Note: the PDK is modified. The flow below ran on IHP SG13G2 with a modified .lib file, in which the cells' delays, pin capacitances and power were randomly rescaled. The results are therefore not those of the original IHP SG13G2. The other PDK files (.lef, .gds, wire RC) are unchanged.

--- src/rtl/present_encryptor_ctrl.sv ---
// Sequencing controller for a free-running PRESENT-80 core: holds the key, feeds
// plaintext over the shared load bus, times 31 rounds and captures the ciphertext.
module present_encryptor_ctrl (
    input  logic        clk_i,
    input  logic        rst_i,
    input  logic [79:0] key_i,
    input  logic        key_valid_i,
    output logic        key_ready_o,
    input  logic [63:0] pt_i,
    input  logic        pt_valid_i,
    output logic        pt_ready_o,
    output logic [63:0] ct_o,
    output logic        ct_valid_o,
    input  logic        ct_ready_i,
    output logic        busy_o,
    output logic [79:0] core_data_o,
    output logic        core_key_load_o,
    output logic        core_data_load_o,
    input  logic [63:0] core_data_i
);

    typedef enum logic [2:0] {
        IDLE,
        LOAD_KEY,
        LOAD_DATA,
        RUN,
        CAPTURE,
        OUT
    } state_t;

    // Last RUN value of round_cnt; the core completes its final round on that edge.
    localparam logic [4:0] LAST_RUN_CNT = 5'd30;

    state_t      state;
    logic [79:0] key_reg;
    logic [63:0] pt_reg;
    logic [63:0] ct_reg;
    logic        key_ok;
    logic [4:0]  round_cnt;

    logic key_fire;
    logic pt_fire;

    assign key_fire = key_valid_i && key_ready_o;
    assign pt_fire  = pt_valid_i && pt_ready_o;
    assign ct_o     = ct_reg;

    // Outputs are registered alongside the state, so each transition also sets
    // the values the next state must present.
    always_ff @(posedge clk_i) begin
        if (rst_i) begin
            state            <= IDLE;
            key_reg          <= '0;
            pt_reg           <= '0;
            ct_reg           <= '0;
            key_ok           <= 1'b0;
            round_cnt        <= '0;
            key_ready_o      <= 1'b1;
            pt_ready_o       <= 1'b0;
            ct_valid_o       <= 1'b0;
            busy_o           <= 1'b0;
            core_key_load_o  <= 1'b1;
            core_data_load_o <= 1'b0;
            core_data_o      <= '0;
        end else begin
            // NOTE: non-blocking assignments throughout, so every branch reads the
            // pre-edge values and the order of statements inside the case is irrelevant.
            case (state)
                IDLE: begin
                    if (key_fire) begin
                        key_reg     <= key_i;
                        key_ok      <= 1'b1;
                        core_data_o <= key_i;
                    end
                    if (pt_fire) begin
                        pt_reg      <= pt_i;
                        state       <= LOAD_KEY;
                        key_ready_o <= 1'b0;
                        pt_ready_o  <= 1'b0;
                        busy_o      <= 1'b1;
                    end else begin
                        pt_ready_o  <= key_ok || key_fire;
                    end
                end
                LOAD_KEY: begin
                    state            <= LOAD_DATA;
                    core_key_load_o  <= 1'b0;
                    core_data_load_o <= 1'b1;
                    core_data_o      <= {16'h0000, pt_reg};
                end
                LOAD_DATA: begin
                    state            <= RUN;
                    round_cnt        <= 5'd1;
                    core_data_load_o <= 1'b0;
                    core_data_o      <= key_reg;
                end
                RUN: begin
                    if (round_cnt == LAST_RUN_CNT) begin
                        state           <= CAPTURE;
                        core_key_load_o <= 1'b1;
                    end else begin
                        round_cnt       <= round_cnt + 5'd1;
                    end
                end
                CAPTURE: begin
                    ct_reg     <= core_data_i;
                    ct_valid_o <= 1'b1;
                    state      <= OUT;
                end
                OUT: begin
                    if (ct_ready_i) begin
                        state       <= IDLE;
                        ct_valid_o  <= 1'b0;
                        busy_o      <= 1'b0;
                        key_ready_o <= 1'b1;
                        pt_ready_o  <= key_ok;
                    end
                end
                default: begin
                    state <= IDLE;
                end
            endcase
        end
    end

endmodule

--- config.mk ---
export PLATFORM = ihp-sg13g2
export DESIGN_NAME = present_encryptor_ctrl
export DESIGN_NICKNAME = d
export VERILOG_FILES = /design/src/rtl/present_encryptor_ctrl.sv
export SDC_FILE = /design/constraint.sdc
export NUM_CORES = 1
export LEC_CHECK = 0
export ABC_AREA = 1
export CORE_ASPECT_RATIO = 0.75
export CORE_MARGIN = 20
export CORE_UTILIZATION = 60
export DETAILED_ROUTE_END_ITERATION = 12
export DONT_BUFFER_PORTS = 1
export LIB_FILES = /design/modified/sg13g2_stdcell_typ_1p20V_25C.lib
export PLACE_DENSITY = 0.91
export SKIP_LAST_GASP = 1
export SLEW_MARGIN = 20
export SYNTH_ARGS = -nofsm -noshare
export SYNTH_HDL_FRONTEND = slang
export SYNTH_SLANG_ARGS = --single-unit
--- constraint.sdc ---
create_clock -name clk_i -period 3.12 [get_ports clk_i]
set_clock_uncertainty 0.05 [all_clocks]
set_input_delay 0.624 -clock clk_i [delete_from_list [all_inputs] [get_ports clk_i]]
set_output_delay 0.624 -clock clk_i [all_outputs]
set_load 0.05 [all_outputs]
--- ihp-sg13g2_excerpts/config.mk ---
# Excerpt of ihp-sg13g2/config.mk
# A value set with ?= is a default, which the design's own settings replace.
export DONT_USE_CELLS += \
sg13g2_lgcp_1 \
sg13g2_sighold \
sg13g2_slgcp_1 \
sg13g2_dfrbp_2
export MIN_ROUTING_LAYER    ?= Metal2
export MAX_ROUTING_LAYER    ?= Metal5
--- ihp-sg13g2_excerpts/tech.lef ---
# Excerpt of ihp-sg13g2/lef/sg13g2_tech.lef
LAYER Metal2
  TYPE ROUTING ;
  DIRECTION VERTICAL ;
  PITCH 0.48 ;
  WIDTH 0.20 ;
END Metal2
LAYER Metal3
  TYPE ROUTING ;
  DIRECTION HORIZONTAL ;
  PITCH 0.42 ;
  WIDTH 0.20 ;
END Metal3
LAYER Metal4
  TYPE ROUTING ;
  DIRECTION VERTICAL ;
  PITCH 0.48 ;
  WIDTH 0.20 ;
END Metal4
LAYER Metal5
  TYPE ROUTING ;
  DIRECTION HORIZONTAL ;
  PITCH 0.42 ;
  WIDTH 0.20 ;
END Metal5
# Excerpt of ihp-sg13g2/lef/sg13g2_stdcell.lef
SITE CoreSite
  CLASS CORE ;
  SIZE 0.48 BY 3.78 ;
END CoreSite
--- ihp-sg13g2_excerpts/setRC.tcl ---
# Excerpt of ihp-sg13g2/setRC.tcl
# kohm/um and pF/um, for estimates until the routed wires are extracted.
set_layer_rc -layer Metal2 -resistance 2.53519E-03 -capacitance 1.69121E-04
set_layer_rc -layer Metal3 -resistance 1.54329E-03 -capacitance 1.82832E-04
set_layer_rc -layer Metal4 -resistance 6.31424E-04 -capacitance 1.66454E-04
set_layer_rc -layer Metal5 -resistance 6.84051E-04 -capacitance 8.57431E-05
set_wire_rc -signal -resistance 2.07259E-03 -capacitance 1.73072E-04
set_wire_rc -clock -resistance 2.48603E-03 -capacitance 1.44812E-04
--- ihp-sg13g2_excerpts/modified/cells.lib ---
/* modified .lib: these are not the original PDK's values */
/* Excerpt of the modified library that the flow read. It holds, for a selection of cell families,
   the type with the most total area after synthesis of the first run. It also covers part of the
   worst setup path after layout of the first run. Delay tables are given for some arcs of that
   path, cut to the rows and columns near its slews and loads. The other tables are samples, cut to
   their first index points. Everything else is left out. */
/* /design/modified/sg13g2_stdcell_typ_1p20V_25C.lib (modified) */
library (sg13g2_stdcell_typ_1p20V_25C) {
  delay_model : table_lookup;
  capacitive_load_unit (1,pf);
  leakage_power_unit : "1pW";
  time_unit : "1ns";
  voltage_unit : "1V";
  nom_voltage : 1.2;
  power_lut_template (POWER_7x7ds1) {
    variable_1 : input_transition_time;
    variable_2 : total_output_net_capacitance;
  }
  lu_table_template (TIMING_DELAY_7x7ds1) {
    variable_1 : input_net_transition;
    variable_2 : total_output_net_capacitance;
  }
  power_lut_template (passive_POWER_7x1ds1) {
    variable_1 : input_transition_time;
  }
  cell (sg13g2_a21oi_1) {
    area : 9.072;
    cell_leakage_power : 98.4502;
    pin (Y) {
      direction : "output";
      function : "!((A1*A2)+B1)";
      timing () {
        related_pin : "A1";
        timing_sense : negative_unate;
        timing_type : combinational;
        cell_rise (TIMING_DELAY_7x7ds1) {
          index_1 ("0.0186, 0.0966");
          index_2 ("0.001, 0.0234, 0.039");
          values ( \
            "0.050663, 0.192999, 0.290235", \
            "0.0784596, 0.228055, 0.325749" \
          );
        }
      }
    }
    pin (A1) {
      direction : "input";
      capacitance : 0.00301392;
      rise_capacitance : 0.00298592;
      fall_capacitance : 0.00304192;
    }
    pin (A2) {
      direction : "input";
      capacitance : 0.00304949;
      rise_capacitance : 0.00309582;
      fall_capacitance : 0.00300316;
    }
    pin (B1) {
      direction : "input";
      capacitance : 0.00287829;
      rise_capacitance : 0.0029488;
      fall_capacitance : 0.00280779;
    }
  }
  cell (sg13g2_buf_1) {
    area : 7.2576;
    pin (X) {
      direction : "output";
      function : "A";
      timing () {
        related_pin : "A";
        timing_sense : positive_unate;
        timing_type : combinational;
        cell_rise (TIMING_DELAY_7x7ds1) {
          index_1 ("0.0186, 0.0966, 0.174");
          index_2 ("0.001, 0.0234, 0.039");
          values ( \
            "0.054174, 0.125693, 0.173191", \
            "0.090442, 0.162659, 0.210234", \
            "0.113129, 0.186149, 0.233634" \
          );
        }
      }
    }
    pin (A) {
      direction : "input";
      capacitance : 0.00158437;
      rise_capacitance : 0.00160491;
      fall_capacitance : 0.00156383;
    }
  }
  cell (sg13g2_buf_8) {
    area : 23.5872;
    cell_leakage_power : 831.228;
    pin (X) {
      direction : "output";
      function : "A";
    }
    pin (A) {
      direction : "input";
      capacitance : 0.00599605;
      rise_capacitance : 0.0060962;
      fall_capacitance : 0.0058959;
    }
  }
  cell (sg13g2_dfrbpq_1) {
    area : 48.9888;
    cell_leakage_power : 556.462;
    pin (Q) {
      direction : "output";
      function : "IQ";
      timing () {
        related_pin : "CLK";
        timing_sense : non_unate;
        timing_type : rising_edge;
        cell_rise (TIMING_DELAY_7x7ds1) {
          index_1 ("0.0186, 0.0966");
          index_2 ("0.0234, 0.039, 0.0648");
          values ( \
            "0.261436, 0.312549, 0.397356", \
            "0.306448, 0.357698, 0.442082" \
          );
        }
      }
    }
    pin (CLK) {
      direction : "input";
      capacitance : 0.00246502;
      rise_capacitance : 0.00264272;
      fall_capacitance : 0.00225769;
      internal_power () {
        rise_power (passive_POWER_7x1ds1) {
          index_1 ("0.0186, 0.0966");
          values ( \
            "0.0123724, 0.0119398" \
          );
        }
      }
    }
    pin (D) {
      direction : "input";
      capacitance : 0.00126346;
      rise_capacitance : 0.00125448;
      fall_capacitance : 0.00127245;
    }
    pin (RESET_B) {
      direction : "input";
      capacitance : 0.00452713;
      rise_capacitance : 0.00453597;
      fall_capacitance : 0.00451976;
    }
    ff (IQ,IQN) {
      clear : "RESET_B'";
      clocked_on : "CLK";
      next_state : "D";
    }
  }
  cell (sg13g2_inv_1) {
    area : 5.4432;
    cell_leakage_power : 110.256;
    pin (Y) {
      direction : "output";
      function : "!(A)";
      timing () {
        related_pin : "A";
        timing_sense : negative_unate;
        timing_type : combinational;
        cell_rise (TIMING_DELAY_7x7ds1) {
          index_1 ("0.0186, 0.0966");
          index_2 ("0.001, 0.0234, 0.039");
          values ( \
            "0.01748, 0.0721624, 0.108916", \
            "0.0338584, 0.108272, 0.146491" \
          );
        }
      }
    }
    pin (A) {
      direction : "input";
      capacitance : 0.00206456;
      rise_capacitance : 0.00210182;
      fall_capacitance : 0.00202731;
    }
  }
  cell (sg13g2_nand2_1) {
    area : 7.2576;
    cell_leakage_power : 142.992;
    pin (Y) {
      direction : "output";
      function : "!(A*B)";
      timing () {
        related_pin : "A";
        timing_sense : negative_unate;
        timing_type : combinational;
        cell_fall (TIMING_DELAY_7x7ds1) {
          index_1 ("0.174, 0.3294");
          index_2 ("0.001, 0.0234, 0.039");
          values ( \
            "0.0480141, 0.146875, 0.197239", \
            "0.0608338, 0.187723, 0.246807" \
          );
        }
      }
    }
    pin (A) {
      direction : "input";
      capacitance : 0.00190471;
      rise_capacitance : 0.00193224;
      fall_capacitance : 0.00187719;
    }
    pin (B) {
      direction : "input";
      capacitance : 0.00196556;
      rise_capacitance : 0.00204338;
      fall_capacitance : 0.00188773;
    }
  }
  cell (sg13g2_nor2_1) {
    area : 7.2576;
    cell_leakage_power : 154.238;
    pin (Y) {
      direction : "output";
      function : "!(A+B)";
      timing () {
        related_pin : "B";
        timing_sense : negative_unate;
        timing_type : combinational;
        cell_fall (TIMING_DELAY_7x7ds1) {
          index_1 ("0.0186, 0.0966, 0.174");
          index_2 ("0.001, 0.0234");
          values ( \
            "0.0162346, 0.054568", \
            "0.0319654, 0.0886379", \
            "0.0403623, 0.114076" \
          );
        }
      }
      internal_power () {
        related_pin : "B";
        rise_power (POWER_7x7ds1) {
          index_1 ("0.0186, 0.0966");
          index_2 ("0.001, 0.0234, 0.039");
          values ( \
            "0.00302731, 0.00359354, 0.00359694", \
            "0.00291426, 0.00325026, 0.0032984" \
          );
        }
      }
    }
    pin (A) {
      direction : "input";
      capacitance : 0.00218929;
      rise_capacitance : 0.00216877;
      fall_capacitance : 0.00220981;
    }
    pin (B) {
      direction : "input";
      capacitance : 0.00210172;
      rise_capacitance : 0.00215479;
      fall_capacitance : 0.00204864;
    }
  }
  cell (sg13g2_nor2_2) {
    area : 10.8864;
    pin (Y) {
      direction : "output";
      function : "!(A+B)";
      timing () {
        related_pin : "A";
        timing_sense : negative_unate;
        timing_type : combinational;
        cell_rise (TIMING_DELAY_7x7ds1) {
          index_1 ("0.0186, 0.0966");
          index_2 ("0.001, 0.0234");
          values ( \
            "0.029152, 0.0785902", \
            "0.0464188, 0.101305" \
          );
        }
      }
    }
    pin (A) {
      direction : "input";
      capacitance : 0.00417839;
      rise_capacitance : 0.00414547;
      fall_capacitance : 0.00421131;
    }
    pin (B) {
      direction : "input";
      capacitance : 0.00403511;
      rise_capacitance : 0.00414081;
      fall_capacitance : 0.00392941;
    }
  }
  cell (sg13g2_nor3_1) {
    area : 9.072;
    pin (Y) {
      direction : "output";
      function : "!(A+B+C)";
      timing () {
        related_pin : "B";
        timing_sense : negative_unate;
        timing_type : combinational;
        cell_rise (TIMING_DELAY_7x7ds1) {
          index_1 ("0.0186, 0.0966");
          index_2 ("0.001, 0.0234");
          values ( \
            "0.0527833, 0.199922", \
            "0.0713973, 0.221182" \
          );
        }
      }
    }
    pin (A) {
      direction : "input";
      capacitance : 0.00216791;
      rise_capacitance : 0.00213849;
      fall_capacitance : 0.00219731;
    }
    pin (B) {
      direction : "input";
      capacitance : 0.00217603;
      rise_capacitance : 0.00216911;
      fall_capacitance : 0.00218295;
    }
    pin (C) {
      direction : "input";
      capacitance : 0.00208711;
      rise_capacitance : 0.00214285;
      fall_capacitance : 0.00203136;
    }
  }
  cell (sg13g2_o21ai_1) {
    area : 9.072;
    cell_leakage_power : 208.956;
    pin (Y) {
      direction : "output";
      function : "!((A1+A2)*B1)";
      timing () {
        related_pin : "A1";
        timing_sense : negative_unate;
        timing_type : combinational;
        cell_rise (TIMING_DELAY_7x7ds1) {
          index_1 ("0.0186, 0.0966, 0.174");
          index_2 ("0.001, 0.0234");
          values ( \
            "0.0487943, 0.163248", \
            "0.0696043, 0.186903", \
            "0.0831353, 0.207148" \
          );
        }
      }
      internal_power () {
        related_pin : "B1";
        rise_power (POWER_7x7ds1) {
          index_1 ("0.0186, 0.0966");
          index_2 ("0.001, 0.0234");
          values ( \
            "0.00163983, 0.00213711", \
            "0.00149133, 0.00190857" \
          );
        }
      }
    }
    pin (A1) {
      direction : "input";
      capacitance : 0.00293325;
      rise_capacitance : 0.00301384;
      fall_capacitance : 0.00285266;
    }
    pin (A2) {
      direction : "input";
      capacitance : 0.00290632;
      rise_capacitance : 0.00306896;
      fall_capacitance : 0.00274368;
    }
    pin (B1) {
      direction : "input";
      capacitance : 0.00279238;
      rise_capacitance : 0.00287067;
      fall_capacitance : 0.00271409;
    }
  }
  cell (sg13g2_tiehi) {
    area : 7.2576;
    cell_leakage_power : 53.4208;
    pin (L_HI) {
      direction : "output";
      function : "1";
    }
  }
  cell (sg13g2_xor2_1) {
    area : 14.5152;
    cell_leakage_power : 310.493;
    pin (X) {
      direction : "output";
      function : "(A^B)";
      timing () {
        related_pin : "A";
        timing_sense : non_unate;
        timing_type : combinational;
        cell_rise (TIMING_DELAY_7x7ds1) {
          index_1 ("0.0186, 0.0966, 0.174");
          index_2 ("0.001, 0.0234, 0.039");
          values ( \
            "0.0546154, 0.17732, 0.261361", \
            "0.0812258, 0.208103, 0.292417", \
            "0.0975105, 0.234016, 0.319036" \
          );
        }
      }
    }
    pin (A) {
      direction : "input";
      capacitance : 0.00419405;
      rise_capacitance : 0.00424396;
      fall_capacitance : 0.00414412;
    }
    pin (B) {
      direction : "input";
      capacitance : 0.003749;
      rise_capacitance : 0.00380824;
      fall_capacitance : 0.00368975;
    }
  }
}
Results with the modified .lib:
### Word level (Yosys, flattened, before mapping)

Index checks and enable logic that the tools add are counted.

* muxes and demuxes: 21
* eq/ne operators: 11
* $add $sub $neg: 1
* reductions and logical operators: 19

Operator list (number)
* 80-bit case mux with 3 select lines: 1
* 80-bit 2-to-1 mux: 1
* 3-bit case mux with 6 select lines: 1
* 2-bit AND reduction: 7
* 1-bit case mux with 2 select lines: 6
* 2-bit != test (second input constant): 5
* 5-bit case mux with 2 select lines: 1
* 2-bit nonzero test: 5
* 3-bit 2-to-1 mux: 3
* 1-bit 2-to-1 mux: 7
* 3-bit by 2-bit equality test with 1-bit output (second input constant): 2
* 3-bit equality test (second input constant): 2
* 3-bit AND reduction: 2
* 5-bit by 1-bit adder with 5-bit output (second input constant): 1
* 5-bit equality test (second input constant): 1
* 5-bit 2-to-1 mux: 1
* 3-bit by 1-bit equality test with 1-bit output (second input constant): 1
* 3-bit logical NOT: 1
* 3-bit nonzero test: 1
* 1-bit logical AND: 2
* 1-bit logical OR: 1

* flip-flop bits (word level): 303
* output and inout port bits: 150

### Depth between registers and ports, before layout

Gate-level depths: netlist of the first run.

* depth after elaboration: 4
* mapped depth: 13

### Worst setup path before layout of the first run

Ideal clock, no wire load.

* path type: input to register
* from: input key_valid_i
* to: register core_data_o[30]
* arrival: 1151 ps
* buffers on the path: 4
* path slack: 1783 ps
* cell stages on the path: 10
* cell sequence: nand2_1 -> nor2_2 -> buf_8 -> inv_4 -> buf_8 -> nand2_2 -> buf_16 -> buf_16 -> o21ai_1 -> nor2_2

* cells in the longest elaborated chain, start to end: 3

Ends and longest elaborated chain
* start: declaration: line 7 `input logic key_valid_i,`
* 1-bit logical AND: line 44 `assign key_fire = key_valid_i && key_ready_o;`
* 2-bit != test (no source line)
* 2-bit AND reduction (no source line)
* end signal: assignment: line 73 `core_data_o <= key_i;`
* end signal: assignment: line 89 `core_data_o <= {16'h0000, pt_reg};`
* end signal: assignment: line 95 `core_data_o <= key_reg;`
* end: declaration: line 16 `output logic [79:0] core_data_o,`

Every way passes these cells.
A chain may end at the register's enable or synchronous reset.

### Final worst setup path of the first run

* from: register key_ready_o
* to: register key_reg[61]

* cells in the longest elaborated chain, start to end: 2

Ends and longest elaborated chain
* start: declaration: line 8 `output logic key_ready_o,`
* start signal: assignment: line 58 `key_ready_o <= 1'b1;`
* start signal: assignment: line 78 `key_ready_o <= 1'b0;`
* start signal: assignment: line 115 `key_ready_o <= 1'b1;`
* 1-bit logical AND: line 44
* 2-bit AND reduction (no source line)
* end signal: assignment: line 71 `key_reg <= key_i;`
* end: declaration: line 35 `logic [79:0] key_reg;`

Every way passes these cells.

### Cells and area after synthesis of the first run, for the excerpt's cell types

Instances and area
* dfrbpq_1: number 303, total area 14843.6 sq um
* nor2_1: number 365, total area 2649.0 sq um
* o21ai_1: number 277, total area 2512.9 sq um
* a21oi_1: number 138, total area 1251.9 sq um
* inv_1: number 221, total area 1202.9 sq um
* nand2_1: number 125, total area 907.2 sq um
* nor3_1: number 77, total area 698.5 sq um
* buf_8: number 23, total area 542.5 sq um
* buf_1: number 45, total area 326.6 sq um
* nor2_2: number 28, total area 304.8 sq um
* xor2_1: number 1, total area 14.5 sq um
* tiehi: number 1, total area 7.3 sq um
* types not in the excerpt (10): number 87, total area 1217.5 sq um
* total: number 1691, total area 26479.4 sq um

### Worst setup path after layout of the first run, arc by arc

With extracted wires. A load is pins plus wire; the timer also models wire resistance, so a delay can differ from the table's value at that load.

* path type: register to register
* clock arrival at the launching flip-flop: 0.2920 ns

Arc by arc
* dfrbpq_1: arc CLK -> Q, edge in and out rise -> rise, wire delay to the input 0.0000 ns, input slew 0.0258 ns, output load 0.0631 pF, arc delay 0.3944 ns
* nand2_1: arc A -> Y, edge in and out rise -> fall, wire delay to the input 0.0004 ns, input slew 0.3065 ns, output load 0.0101 pF, arc delay 0.1088 ns
* nor2_2: arc A -> Y, edge in and out fall -> rise, wire delay to the input 0.0001 ns, input slew 0.0836 ns, output load 0.0160 pF, arc delay 0.0796 ns
* buf_1: arc A -> X, edge in and out rise -> rise, wire delay to the input 0.0002 ns, input slew 0.0633 ns, output load 0.0373 pF, arc delay 0.1882 ns
* buf_1: arc A -> X, edge in and out rise -> rise, wire delay to the input 0.0019 ns, input slew 0.1716 ns, output load 0.0221 pF, arc delay 0.1812 ns
* buf_1: arc A -> X, edge in and out rise -> rise, wire delay to the input 0.0003 ns, input slew 0.1076 ns, output load 0.0214 pF, arc delay 0.1593 ns
* buf_1: arc A -> X, edge in and out rise -> rise, wire delay to the input 0.0003 ns, input slew 0.1036 ns, output load 0.0198 pF, arc delay 0.1530 ns
* buf_1: arc A -> X, edge in and out rise -> rise, wire delay to the input 0.0001 ns, input slew 0.0967 ns, output load 0.0285 pF, arc delay 0.1779 ns
* buf_1: arc A -> X, edge in and out rise -> rise, wire delay to the input 0.0006 ns, input slew 0.1332 ns, output load 0.0257 pF, arc delay 0.1806 ns
* nor2_1: arc B -> Y, edge in and out rise -> fall, wire delay to the input 0.0004 ns, input slew 0.1213 ns, output load 0.0029 pF, arc delay 0.0399 ns
* nor3_1: arc B -> Y, edge in and out fall -> rise, wire delay to the input 0.0000 ns, input slew 0.0261 ns, output load 0.0041 pF, arc delay 0.0748 ns

* arrival: 2.0339 ns
* required time: 3.2110 ns
* path slack: 1.1771 ns

Results with the modified .lib:
==> run_results.csv, run 1 <==
group,metric,value,unit
run_status,status,"completed",
worst_setup_path,critPathMostFrequentCell,"buf_1",
route,via_per_inst,5.79,
worst_setup_path,cp.required,3210,ps
worst_setup_path,crit_arrival,2030,ps
clocking,cts_resized,0,
synth,synth.distinct_cells,22,
worst_setup_path,critPathTopFamily,"buffers and inverters",
route,routed.top_layer,"Metal5",
timing,fin_crit_sh,0.623,
synth,yosysWarnings,1,
clocking,ctsHoldBuffers,0,
timing,drv_slew,0,
route,drtIter0Drc,758,
synth,synth-seq-cells,303,
route,metal3_length,23800,um
timing,setup_violations,0,
timing,slew_headroom,0.857,
layout,insertedDiodeCount,0,
floorplan,die_w,283,um
worst_setup_path,cp_slowest_stage_delay,390,ps
clocking,cts_buffer_depth,3,
worst_setup_path,startpoint,"key_ready_o",
power,seqPwrFrac,0.601,
route,ant_nets,0,
clocking,htreeDepth,3,
worst_setup_path,cp-start-kind,"register",
power,switching_share,0.270,
worst_setup_path,path_cells,"nand2_1 -> nor2_2 -> buf_1 -> buf_1 -> buf_1 -> buf_1 -> buf_1 -> buf_1 -> nor2_1 -> nor3_1",
placement,portBuffers,0,
clocking,cts_tree,"built",
route,drc,0,
synth,syn_area,26500,um2
power,clockPowerShare,0.199,
worst_setup_path,path_max_fanout,8,
layout,final_nets,2285,
worst_setup_path,reg2reg_from,"key_ready_o",
min_path,hp-class,"reg2reg",
grt,grt.overflow.total,0,
floorplan,row_count,47,
floorplan,core,43100,um2
route,metal2_length,30800,um
floorplan,start_util,0.615,
timing,fin_setup_tns,0,ps
grt,grt_pass1_wl,85800,um
timing,tightest_slew,358,ps
synth,synth_cells,1691,
clocking,postCtsSetupBuffers,0,
worst_setup_path,end_kind,"register",
route,drt_wl_total,57600,um
min_path,min_from,"key_reg[3]",
grt,grt.total_usage,0.117,
layout,final.fill_count,1976,
clocking,clock_latency,300,ps
layout,final_util,0.697,
placement,dpl.hpwl,45700,um
floorplan,die_y,222,um
synth,seq_area_frac_synth,0.561,
layout,layout-drive-gt1-share,0.0400,
route,wl_metal4,2920,um
power,total_power,14.9,mW
route,vias,12004,
worst_setup_path,critPathSlowestCell,"dfrbpq_1",
clocking,clkSlewWorstSetupHoldPaths,30,ps
timing,period_needed,1940,ps
grt,antenna_found_initial,0,
route,first_pass_iters,5,
power,powerDensity,497,nW/um2
power,p_leak,1040,nW
worst_setup_path,setup.worst_path.class,"reg2reg",
run,drv_cap,0,
placement,globalplace.congestion,0.590,
power,p_comb_frac,0.200,
floorplan,io_pins,363,
power,peakVddDrop,6.72,mV
timing,drv_fanout,0,
worst_setup_path,cp_num_buf_inv,6,
route,wire_per_inst,27.8,um
synth,syn_avg_cell_area,15.7,um2
layout,syn_to_final_growth,13.4,%
power,p_int,10.9,mW
clocking,clock_sinks,303,
timing,rsz0062_at_grt,"no",
clocking,numCtsBuffers,47,
grt,first_global_vias,11633,
floorplan,die-area,62700,um2
timing,fmax,515,MHz
grt,grt_max_degree,92,
floorplan,n_tap_cell,0,
clocking,clockRootBuffer,"buf_8",
power,p_switching,4.03,mW
timing,finalHoldViolCount,0,
## logic make-up (layout without fill, tap and decap cells)
group / Yosys count / in the layout / share of synthesized area
buffers and inverters: 344 / 424 / 0.113
other: 1 / 303 / 0.000274
AND/OR/NAND/NOR: 627 / 627 / 0.183
AO/OA/AOI/OAI: 415 / 415 / 0.142
flip-flops: 303 / 303 / 0.561
XOR/XNOR: 1 / 1 / 0.000548
## worst paths after layout
| check | endpoint | depth (start not counted) | slack [ps] |
|---|---|---|---|
| max | key_reg[61] | 10 | 1180 |
| min | key_reg[3] | 2 | 260 |
| max reg2reg | key_reg[61] | 10 | 1180 |
| min reg2reg | key_reg[3] | 2 | 260 |
## through the flow
step	std cells	instance area, um2	hold WS (ps)	setup slack [ps]
final	2073	30000	255	1180
after CTS	2073	30000	256	1170
after global routing	2073	30000	268	1010
after floorplan	1993	28700	235	1780
after detailed placement	2023	28000	246	1010
after global placement	2023	28000	243	1100
## cell type report
cell class | instances | area, um2 | share of cell area
tie cells | 303 | 2200 | 0.0732
flip-flops and latches | 303 | 14800 | 0.494
clock buffers | 50 | 2040 | 0.0680
repair buffers | 150 | 1090 | 0.0362
multi-input cells | 1043 | 8630 | 0.287
inverters | 224 | 1230 | 0.0409
## layout by cell type, fill, tap and decap left out, types with 19 or more instances in the layout
cell / Yosys / routed
inv_1: 221 / 221
buf_1: 45 / 150
buf_16: 9 / 40
nor2_1: 365 / 365
a21oi_1: 138 / 138
nor2b_1: 19 / 19
o21ai_1: 277 / 277
dfrbpq_1: 303 / 303
nand2_1: 125 / 125
nor2_2: 28 / 28
tiehi: 1 / 303
nor3_1: 77 / 77
## Yosys cell counts
master | count | share of area
inv_2 | 2 | 0.00055
buf_16 | 9 | 0.015
nand3_1 | 7 | 0.0024
nand4_1 | 1 | 0.00041
o21ai_1 | 277 | 0.095
nand2_1 | 125 | 0.034
inv_4 | 1 | 0.00041
xor2_1 | 1 | 0.00055
buf_2 | 25 | 0.0086
dfrbpq_1 | 303 | 0.56
buf_8 | 23 | 0.020
tiehi | 1 | 0.00027
buf_1 | 45 | 0.012
buf_4 | 18 | 0.0099
nand2_2 | 2 | 0.00082
nor2_1 | 365 | 0.10
nor2b_1 | 19 | 0.0065
inv_1 | 221 | 0.045
nand2b_1 | 3 | 0.0010
nor2_2 | 28 | 0.012
a21oi_1 | 138 | 0.047
nor3_1 | 77 | 0.026
## layer usage
layer | vias to the layer above | global-route usage
Metal1 | 6048 | -
Metal2 | 5507 | 0.306
Metal3 | 445 | 0.174
Metal4 | 4 | 0.00393
Metal5 | - | 0
## power groups by stage
stage / combinational [mW] / clock (mW) / sequential (mW)
floorplan: 2.84 / 0 / 8.77
global placement: 2.76 / 0 / 8.99
detailed placement: 2.91 / 0 / 9.03
CTS: 2.95 / 2.99 / 8.98
global route: 3.38 / 3.12 / 9.05
finish: 2.98 / 2.97 / 8.96
## worst reg2reg max path, delay by kind of cell, from the launching register on
family        cells  stage delay (ps)
buf+inv           6             1040
flops             1              390
simple gates      4              300
Note: power is estimated with default switching activity, not from simulation.
==> run 2, diff against run 1 <==
--- a/config.mk
+++ b/config.mk
@@ -8,11 +8,11 @@
 export ABC_AREA = 1
 export CORE_ASPECT_RATIO = 0.75
 export CORE_MARGIN = 20
-export CORE_UTILIZATION = 60
+export CORE_UTILIZATION = 56
 export DETAILED_ROUTE_END_ITERATION = 12
 export DONT_BUFFER_PORTS = 1
 export LIB_FILES = /design/modified/sg13g2_stdcell_typ_1p20V_25C.lib
-export PLACE_DENSITY = 0.91
+export PLACE_DENSITY = 0.89
 export SKIP_LAST_GASP = 1
 export SLEW_MARGIN = 20
 export SYNTH_ARGS = -nofsm -noshare
==> constraint.sdc (replaced) <==
create_clock -name clk_i -period 1.6 [get_ports clk_i]
set_clock_uncertainty 0.05 [all_clocks]
set_input_delay 0.32 -clock clk_i [delete_from_list [all_inputs] [get_ports clk_i]]
set_output_delay 0.32 -clock clk_i [all_outputs]
set_load 0.05 [all_outputs]
Results with the modified .lib:
==> run 2 against run 1 <==
  * Utilization shrank 4.5 points
  * Non-clock buffer count grew 30
  * Combinational power up 100%
  * Cell area grew 0.89%
==> run_results.csv, run 2 (synthesis results as in run 1) <==
group,metric,value,unit
route,drc,0,
power,p_switching,7.97,mW
timing,setup_violations,0,
power,p_comb_frac,0.206,
run_status,status,"completed",
timing,slew_headroom,0.857,
route,via_per_inst,5.75,
layout,multi_input_area,8630,um2
worst_setup_path,crit_arrival,1550,ps
floorplan,io_pins,363,
clocking,cts_tree,"built",
route,drtIter0Drc,1070,
layout,final_cell_mix,"365 x nor2_1, 303 x dfrbpq_1, 303 x tiehi, 277 x o21ai_1, 221 x inv_1",
worst_setup_path,reg2reg_from,"state[2]",
grt,antenna_found_initial,0,
timing,fin_setup_tns,0,ps
worst_setup_path,cp.required,1720,ps
power,seqPwrFrac,0.596,
timing,drv_fanout,0,
floorplan,start_util,0.571,
layout,syn_to_final_growth,14.4,%
worst_setup_path,path_cells,"nor2_2 -> nand2_1 -> inv_1 -> nor2_2 -> inv_1 -> buf_2 -> buf_1 -> nor2_1 -> nor2_1 -> nor2_1",
clocking,clock_latency,300,ps
clocking,postCtsSetupBuffers,0,
worst_setup_path,cp-start-kind,"register",
clocking,cts_buffer_depth,3,
placement,dpl.hpwl,47600,um
worst_setup_path,r2r_slack,170,ps
power,p_int,21.3,mW
worst_setup_path,path_max_fanout,8,
floorplan,n_tap_cell,0,
grt,first_global_vias,11882,
layout,layout-drive-gt1-share,0.0523,
placement,globalplace.congestion,0.593,
min_path,hp-class,"in2reg",
worst_setup_path,crit_end,"core_data_o[22]",
timing,tightest_slew,358,ps
route,first_pass_iters,5,
timing,rsz0062_at_grt,"no",
clocking,clock_sinks,303,
grt,grt.total_usage,0.113,
worst_setup_path,rr_worst_depth,10,
clocking,cts_resized,0,
timing,fmax,701,MHz
route,wire_per_inst,28.0,um
min_path,min_from,"rst_i",
floorplan,die-area,66500,um2
power,powerDensity,967,nW/um2
route,ant_nets,0,
route,vias,12097,
floorplan,die_w,291,um
timing,fin_crit_sh,0.892,
power,switching_share,0.272,
clocking,ctsHoldBuffers,0,
timing,hold-worst-slack,35.3,ps
layout,regArea,14800,um2
clocking,htreeDepth,3,
floorplan,row_count,49,
worst_setup_path,cp_slowest_stage_delay,270,ps
worst_setup_path,critPathMostFrequentCell,"nor2_1",
layout,postLayoutCellArea,30300,um2
timing,period_needed,1430,ps
grt,grt_max_degree,92,
layout,final_common_cell,"nor2_1",
worst_setup_path,critPathSlowestCell,"dfrbpq_1",
run,drv_cap,0,
floorplan,die_y,228,um
clocking,numCtsBuffers,47,
layout,insertedDiodeCount,0,
clocking,clkSlewWorstSetupHoldPaths,30,ps
layout,final.fill_count,2254,
power,p_leak,1220,nW
worst_setup_path,end_kind,"register",
power,peakVddDrop,13.8,mV
placement,portBuffers,0,
timing,drv_slew,0,
clocking,clockRootBuffer,"buf_8",
worst_setup_path,reg2reg_to,"core_data_o[22]",
route,drt_wl_total,58900,um
timing,finalHoldViolCount,0,
layout,final_nets,2315,
placement,place_area,28300,um2
worst_setup_path,startpoint,"state[2]",
floorplan,core,46400,um2
grt,grt_pass1_wl,87500,um
worst_setup_path,setup.worst_path.class,"reg2reg",
power,clockPowerShare,0.198,
grt,grt.overflow.total,0,
run 2: changes by cell type in the layout (fill, tap and decap cells not counted), sizes merged:
cell,before,now
buf,200,230
run 2: per-layer routing:
layer	vias up	routed length [um]	global-route usage	share of wire
Metal2	5512	31100	0.291	0.53
Metal4	0	2730	0.00263	0.046
Metal5	-	0	0	0
Metal3	471	25100	0.173	0.43
Metal1	6114	-	-	-
run 2: final cells by class:
class / count / share of cell area
flip-flops and latches: 303 / 0.490
inverters: 224 / 0.0405
clock buffers: 50 / 0.0674
repair buffers: 180 / 0.0447
multi-input cells: 1043 / 0.285
tie cells: 303 / 0.0726
run 2: how the worst min path moves through the flow:
stage | end | slack, ps | cells after the start
after global placement | key_reg[68] | 240 | 2
after CTS | pt_reg[34] | 40 | 2
after floorplan | key_reg[64] | 230 | 2
final | key_reg[15] | 40 | 1
after global routing | pt_reg[34] | 30 | 2
after detailed placement | key_reg[64] | 250 | 2
run 2: worst max-delay path: cells and delay by family, from the launching register on:
kind	cells	cell delay, ps
buf+inv	4	590
flops	1	270
simple gates	6	380
run 2: per-stage QoR:
step | total power, mW | setup slack, ps | std cells | util
2_1_floorplan | 22.6 | 492 | 1993 | -
3_3_place_gp | 23.1 | 204 | 2053 | 0.609
3_5_place_dp | 23.5 | 152 | 2053 | 0.609
4_1_cts | 29.3 | 152 | 2103 | 0.653
5_1_grt | 30.6 | 19.2 | 2103 | 0.653
6_report | 29.3 | 173 | 2103 | 0.653
run 2: power groups by stage:
stage          Combinational, mW  Sequential [mW]  Clock [mW]
2_1_floorplan               5.54             17.1           0
3_3_place_gp                5.61             17.5           0
3_5_place_dp                5.89             17.6           0
4_1_cts                     5.95             17.5        5.85
5_1_grt                     6.85             17.6        6.10
6_report                    6.03             17.5        5.80
